$ cat config.mk
export PLATFORM = asap7
export DESIGN_NAME = uart_tx_fifo
export DESIGN_NICKNAME = d
export VERILOG_FILES = /design/src/rtl/uart_pkg.sv /design/src/rtl/uart_tx_fifo_sync_fifo.sv /design/src/rtl/uart_tx_fifo.sv
export SDC_FILE = /design/constraint.sdc
export NUM_CORES = 1
export LEC_CHECK = 0
export ABC_AREA = 1
export BUFFER_PORTS_ARGS = -buffer_cell BUFx2_ASAP7_75t_R
export CAP_MARGIN = 20
export CELL_PAD_IN_SITES_DETAIL_PLACEMENT = 1
export CELL_PAD_IN_SITES_GLOBAL_PLACEMENT = 1
export CORE_MARGIN = 1.2
export CORE_UTILIZATION = 55
export CORNER = WC
export CTS_CLUSTER_SIZE = 25
export DETAILED_ROUTE_END_ITERATION = 8
export GPL_TIMING_DRIVEN = 0
export MAX_ROUTING_LAYER = M5
export PLACE_DENSITY = 0.9
export SYNTH_ARGS = -nofsm -noshare
export SYNTH_HDL_FRONTEND = slang
export SYNTH_HIERARCHICAL = 1
export SYNTH_MINIMUM_KEEP_SIZE = 0
export SYNTH_SLANG_ARGS = --single-unit
export TNS_END_PERCENT = 30
$ cat constraint.sdc
# times in ps, capacitances in fF
create_clock -name clk -period 815 [get_ports clk]
set_input_delay 40.75 -clock clk [delete_from_list [all_inputs] [get_ports clk]]
set_output_delay 40.75 -clock clk [all_outputs]
set_load 3 [all_outputs]
$ cat src/rtl/uart_pkg.sv
// Shared types and constants for the FIFO-fed UART transmitter.
package uart_pkg;

   typedef enum logic [2:0] {
      ST_IDLE  = 3'd0,
      ST_START = 3'd1,
      ST_DATA  = 3'd2,
      ST_PAR   = 3'd3,
      ST_STOP  = 3'd4
   } state_e;

   localparam int PAR_NONE = 0;
   localparam int PAR_ODD  = 1;
   localparam int PAR_EVEN = 2;

   // Frame length in bit periods: start + data + optional parity + stop.
   function automatic int frame_bits(input int data_bits, input int parity, input int stop_bits);
      return 1 + data_bits + ((parity != PAR_NONE) ? 1 : 0) + stop_bits;
   endfunction

endpackage

$ cat src/rtl/uart_tx_fifo_sync_fifo.sv
// Single-clock FIFO with wrap-bit pointers; head word is presented combinationally.
module sync_fifo #(
   parameter int WIDTH = 8,
   parameter int DEPTH = 4
) (
   input  logic             clk,
   input  logic             rst,
   input  logic             wr_en,
   input  logic [WIDTH-1:0] wr_data,
   input  logic             rd_en,
   output logic [WIDTH-1:0] rd_data,
   output logic             full,
   output logic             empty
);

   localparam int AW = $clog2(DEPTH);

   logic [WIDTH-1:0] r_mem [DEPTH];
   logic [AW:0]      r_wr_ptr;
   logic [AW:0]      r_rd_ptr;
   logic             w_push;
   logic             w_pop;

   // Same index with differing wrap bits means the writer has lapped the reader.
   assign full    = (r_wr_ptr[AW] != r_rd_ptr[AW]) && (r_wr_ptr[AW-1:0] == r_rd_ptr[AW-1:0]);
   assign empty   = (r_wr_ptr == r_rd_ptr);
   assign w_push  = wr_en && !full;
   assign w_pop   = rd_en && !empty;
   assign rd_data = r_mem[r_rd_ptr[AW-1:0]];

   always_ff @(posedge clk or negedge rst) begin
      if (!rst) begin
         r_wr_ptr <= '0;
         r_rd_ptr <= '0;
      end else begin
         if (w_push) r_wr_ptr <= r_wr_ptr + 1'b1;
         if (w_pop)  r_rd_ptr <= r_rd_ptr + 1'b1;
      end
   end

   always_ff @(posedge clk) begin
      if (w_push) r_mem[r_wr_ptr[AW-1:0]] <= wr_data;
   end

endmodule

$ cat src/rtl/uart_tx_fifo.sv
// UART transmitter fed by a small FIFO; frames go out back-to-back while words are queued.
module uart_tx_fifo
   import uart_pkg::*;
#(
   parameter int CLKS_PER_BIT = 12,
   parameter int DATA_BITS    = 8,
   parameter int PARITY       = 0,
   parameter int STOP_BITS    = 1,
   parameter int FIFO_DEPTH   = 4
) (
   input  logic                 clk,
   input  logic                 rst,
   input  logic                 wr_en,
   input  logic [DATA_BITS-1:0] wr_data,
   output logic                 full,
   output logic                 empty,
   output logic                 overflow,
   output logic                 busy,
   output logic                 tx_line
);

   localparam int   TIMER_W = $clog2(CLKS_PER_BIT);
   localparam int   BIT_W   = $clog2(DATA_BITS);
   localparam logic HAS_PAR = (PARITY == PAR_ODD) || (PARITY == PAR_EVEN);
   localparam logic ODD_PAR = (PARITY == PAR_ODD);

   localparam logic [2:0] S_IDLE  = ST_IDLE;
   localparam logic [2:0] S_START = ST_START;
   localparam logic [2:0] S_DATA  = ST_DATA;
   localparam logic [2:0] S_PAR   = ST_PAR;
   localparam logic [2:0] S_STOP  = ST_STOP;

   logic [2:0]           r_state;
   logic [TIMER_W-1:0]   r_timer;
   logic [BIT_W-1:0]     r_bit_idx;
   logic                 r_stop_cnt;
   logic                 r_tx;
   logic                 r_busy;
   logic                 r_overflow;
   logic [DATA_BITS-1:0] r_shift;
   logic                 r_par;

   logic                 w_full;
   logic                 w_empty;
   logic [DATA_BITS-1:0] w_head;
   logic                 w_bit_end;
   logic                 w_last_bit;
   logic                 w_last_stop;
   logic                 w_pop;
   logic                 w_data_end;
   logic                 w_par_bit;

   sync_fifo #(
      .WIDTH (DATA_BITS),
      .DEPTH (FIFO_DEPTH)
   ) u_fifo (
      .clk     (clk),
      .rst     (rst),
      .wr_en   (wr_en),
      .wr_data (wr_data),
      .rd_en   (w_pop),
      .rd_data (w_head),
      .full    (w_full),
      .empty   (w_empty)
   );

   assign w_bit_end   = (r_timer == TIMER_W'(CLKS_PER_BIT - 1));
   assign w_last_bit  = (r_bit_idx == BIT_W'(DATA_BITS - 1));
   assign w_last_stop = (r_stop_cnt == 1'(STOP_BITS - 1));
   assign w_data_end  = (r_state == S_DATA) && w_bit_end;
   // Pop from IDLE, or at the end of the final stop bit to chain the next frame without a gap.
   assign w_pop       = !w_empty && ((r_state == S_IDLE) ||
                        ((r_state == S_STOP) && w_bit_end && w_last_stop));
   assign w_par_bit   = r_par ^ r_shift[0] ^ ODD_PAR;

   always_ff @(posedge clk or negedge rst) begin
      if (!rst) begin
         r_state    <= S_IDLE;
         r_timer    <= '0;
         r_bit_idx  <= '0;
         r_stop_cnt <= 1'b0;
         r_tx       <= 1'b1;
         r_busy     <= 1'b0;
         r_overflow <= 1'b0;
      end else begin
         r_overflow <= wr_en && w_full;
         if (r_state == S_IDLE || w_bit_end) r_timer <= '0;
         else                                r_timer <= r_timer + 1'b1;
         case (r_state)
            S_IDLE: begin
               if (!w_empty) begin
                  r_state <= S_START;
                  r_tx    <= 1'b0;
                  r_busy  <= 1'b1;
               end
            end
            S_START: begin
               if (w_bit_end) begin
                  r_state   <= S_DATA;
                  r_tx      <= r_shift[0];
                  r_bit_idx <= '0;
               end
            end
            S_DATA: begin
               if (w_bit_end) begin
                  if (!w_last_bit) begin
                     r_bit_idx <= r_bit_idx + 1'b1;
                     r_tx      <= r_shift[1];
                  end else if (HAS_PAR) begin
                     r_state <= S_PAR;
                     r_tx    <= w_par_bit;
                  end else begin
                     r_state    <= S_STOP;
                     r_tx       <= 1'b1;
                     r_stop_cnt <= 1'b0;
                  end
               end
            end
            S_PAR: begin
               if (w_bit_end) begin
                  r_state    <= S_STOP;
                  r_tx       <= 1'b1;
                  r_stop_cnt <= 1'b0;
               end
            end
            S_STOP: begin
               if (w_bit_end) begin
                  if (!w_last_stop) begin
                     r_stop_cnt <= r_stop_cnt + 1'b1;
                  end else if (!w_empty) begin
                     r_state <= S_START;
                     r_tx    <= 1'b0;
                  end else begin
                     r_state <= S_IDLE;
                     r_tx    <= 1'b1;
                     r_busy  <= 1'b0;
                  end
               end
            end
            default: begin
               r_state <= S_IDLE;
               r_tx    <= 1'b1;
               r_busy  <= 1'b0;
            end
         endcase
      end
   end

   // Payload shifter and running parity; loaded on every pop, no reset needed.
   always_ff @(posedge clk) begin
      if (w_pop) begin
         r_shift <= w_head;
         r_par   <= 1'b0;
      end else if (w_data_end) begin
         r_shift <= {1'b0, r_shift[DATA_BITS-1:1]};
         r_par   <= r_par ^ r_shift[0];
      end
   end

   assign full     = w_full;
   assign empty    = w_empty;
   assign overflow = r_overflow;
   assign busy     = r_busy;
   assign tx_line  = r_tx;

endmodule

==> results.ini <==
[place]
place.gp.congestion = 0.582
dp_cells = 496
dpl.hpwl_um = 735
io_buffers = 7

[worst_hold_path]
hold_path_depth = 4
hp-start = wr_data[7]
holdCritPathClass = in2reg
min_to = u_fifo/r_mem[1][7]$_DFFE_PP_

[clock_network]
cts_tree = done
path_clk_slew_ps = 52
clock-root-buffer = BUFx2
htreeDepth = 3
cts_buffers = 9
cts_resized = 0
clock_latency_ps = 95
clockBufferDepth = 2
cts_num_sinks = 59

[layout]
finalNonFillerCells = 527
syn_to_final_growth_pct = 11.0
diodes = 0
drive_above_1_share_pct = 30.1
final_nets = 461

[yosys]
synth_top_cell_by_area = DFFHQNx1
synthCells = 400
yosysWarnings = 33
synth_seq_area_share_pct = 34.0
syn-cell-area_um2 = 55.5
async_flop_share_pct = 32.2
synth_commonest_cells = OAI21x1, INVx1, DFFHQNx1
synth_cell_types = 32
ys_top_cells_by_area = DFFHQNx1, DFFASRHQNx1, OAI21x1, NAND3x1, NAND2x2
yosysMostFrequentCell = OAI21x1
synth_top_area_share_pct = 21.0
ys_seq_elements = 59
ys.flop_type = DFFHQNx1
avgSynthCellArea_um2 = 0.139

[floorplanning]
die_width_um = 12.4
pin_count = 16
die_y_um = 12.4
start_util_pct = 57.1
fp.dieArea_um2 = 155
rows = 36
core_um2 = 97.1

[critical_path]
arrival_ps = 653
critPathRequiredTime_ps = 884
crit_path_start_kind = flop
crit_top_cell = OAI21x1
cp_max_fo = 10
crit_family = compound AO/OA/AOI/OAI gates
path_buf_inv = 4
critPathMaxStageDelay_ps = 123
crit_path_end_kind = flop
r2r_end = u_fifo/r_rd_ptr[1]$_DFFE_PN0P_
critPathSlowestCell = DFFASRHQNx1
crit_start = u_fifo/r_rd_ptr[0]$_DFFE_PN0P_
r2r_cells = 12
crit_chain = BUFx12f -> XNOR2x1 -> NAND2x2 -> NOR2x1 -> INVx1 -> AND3x2 -> OAI21x1 -> INVx2 -> INVx1 -> AOI21x1 -> OAI21x1 -> OAI21x1
critical_path_class = reg2reg
reg2reg_from = u_fifo/r_rd_ptr[0]$_DFFE_PN0P_
r2r_slack_ps = 231

[global_route]
overflow = 0
grt_max_degree = 19
track_usage_pct = 11.3
grt_pass1_wl_mm = 1.67
grt_pass1_vias = 3413

[sta]
clock_skew_ps = 9.08
maxSlewHeadroom_pct = 59.8
min_period_ps = 584
final-hold-violation-count = 0
maxSlewViolCount = 0
setup_viol = 0
timing.final.crit_share_pct = 71.7
grt_setup_unrepaired = false
final.setup.tns_ps = 0
max_freq_mhz = 1710
worst_pin_slew_ps = 129

[power]
power.leakage_nw = 611
power_density_nw_per_um2 = 7400
ir_drop_uv = 2360

[routing]
drc = 0
vias = 3366
drt_pass1_iterations = 3
via_per_inst = 6.39
postRouteAntennaNets = 0
wl_per_cell_um = 1.92
drtIter0Drc = 57
routed_wl_mm = 1.01

[outcome]
status = complete, no violations

[flow_run]
maxCapViolCount = 0

[worst reg2reg max path: cells and delay by family (launching register included)]
family	cells	stage delay [ps]
compound gates	4	156
flops	1	123
xor+xnor	1	42
buf+inv	4	115
simple gates	3	124
[kinds of logic after synthesis]
kind of cell | synth area share (%)
flip-flops | 34.0
buffers and inverters | 11.2
other | 0.158
AO/OA/AOI/OAI | 21.5
AND/OR/NAND/NOR | 30.2
XOR/XNOR | 2.97
[power by group]
| group | total, mW | switching, mW | internal [mW] | leakage (nW) |
|---|---|---|---|---|
| clock | 0.0511 | 0.0254 | 0.0257 | 27.9 |
| combinational | 0.270 | 0.163 | 0.107 | 423 |
| sequential | 0.134 | 0.0175 | 0.117 | 160 |
| total | 0.456 | 0.205 | 0.250 | 611 |
[worst max-delay path by stage]
| stage | to | slack, ps | cells past startpoint |
|---|---|---|---|
| final | u_fifo/r_rd_ptr[1]$_DFFE_PN0P_ | 231 | 12 |
| after detailed placement | u_fifo/r_rd_ptr[1]$_DFFE_PN0P_ | 242 | 12 |
| after floorplan | u_fifo/r_rd_ptr[1]$_DFFE_PN0P_ | 273 | 12 |
| after CTS | u_fifo/r_rd_ptr[1]$_DFFE_PN0P_ | 237 | 12 |
| after global routing | u_fifo/r_rd_ptr[1]$_DFFE_PN0P_ | 215 | 12 |
| after global placement | u_fifo/r_rd_ptr[1]$_DFFE_PN0P_ | 251 | 12 |
[metrics by stage]
stage	setup WS (ps)	hold slack [ps]	util (%)	instance area [µm²]	total power, mW
CTS	237	14.9	63.5	61.6	0.456
detailed placement	242	69.2	60.6	58.8	0.406
floorplan	273	-2.09	-	56.2	0.375
global placement	251	67.9	60.6	58.8	0.399
finish	231	16.5	63.5	61.6	0.456
global route	215	10.2	63.5	61.6	0.474
[flip-flops by register name, indices dropped and copies added (netlist names)]
| register | flops |
|---|---|
| u_fifo/r_mem | 32 |
| r_shift | 8 |
| r_timer | 4 |
| r_bit_idx | 3 |
| r_state | 3 |
| u_fifo/r_rd_ptr | 3 |
| u_fifo/r_wr_ptr | 3 |
| busy | 1 |
| overflow | 1 |
| tx_line | 1 |
[routing by layer]
layer / vias to the layer above / routed length (µm) / track usage [%]
M7: - / 0 / -
M4: 25 / 44 / 1.49
M6: 0 / 0 / -
M2: 1897 / 369 / 17.8
M3: 102 / 572 / 19.7
M5: 0 / 27 / 2.84
M1: 1342 / - / -
[cells in the final DEF (no fill, tap or decap), types with 3 or more instances in the layout]
cell type,netlist,final
AND2x2,6,6
BUFx10,0,3
BUFx2,11,43
DFFHQNx1,40,40
INVx2,11,11
AO22x1,8,8
BUFx12f,4,4
OR2x2,4,4
OAI21x1,58,58
AOI21x1,13,13
TIEHIx1,2,19
AO21x1,20,20
INVx1,54,54
NAND2x1,17,17
XOR2x2,5,5
NOR2x1,26,26
OA21x2,5,5
NAND2x2,34,34
DFFASRHQNx1,19,19
BUFx6f,8,8
NOR2x2,5,5
NAND3x1,36,36
[area by class of cell]
class	instances	area, µm²
Multi-Input combinational cell	249	30.3
Inverter	65	3.00
Tap cell	72	2.10
Clock inverter	2	0.160
Tie cell	19	0.831
Fill cell	706	35.5
Sequential cell	59	18.9
Buffer	25	3.22
Clock buffer	14	1.52
Timing Repair Buffer	22	1.60
[timing repair]
action | 4_1_cts | 5_1_grt
hold endpoints to repair | 52 | 0
setup buffers | 0 | 0
hold buffers | 15 | 0
(Power assumes the default switching activity.)
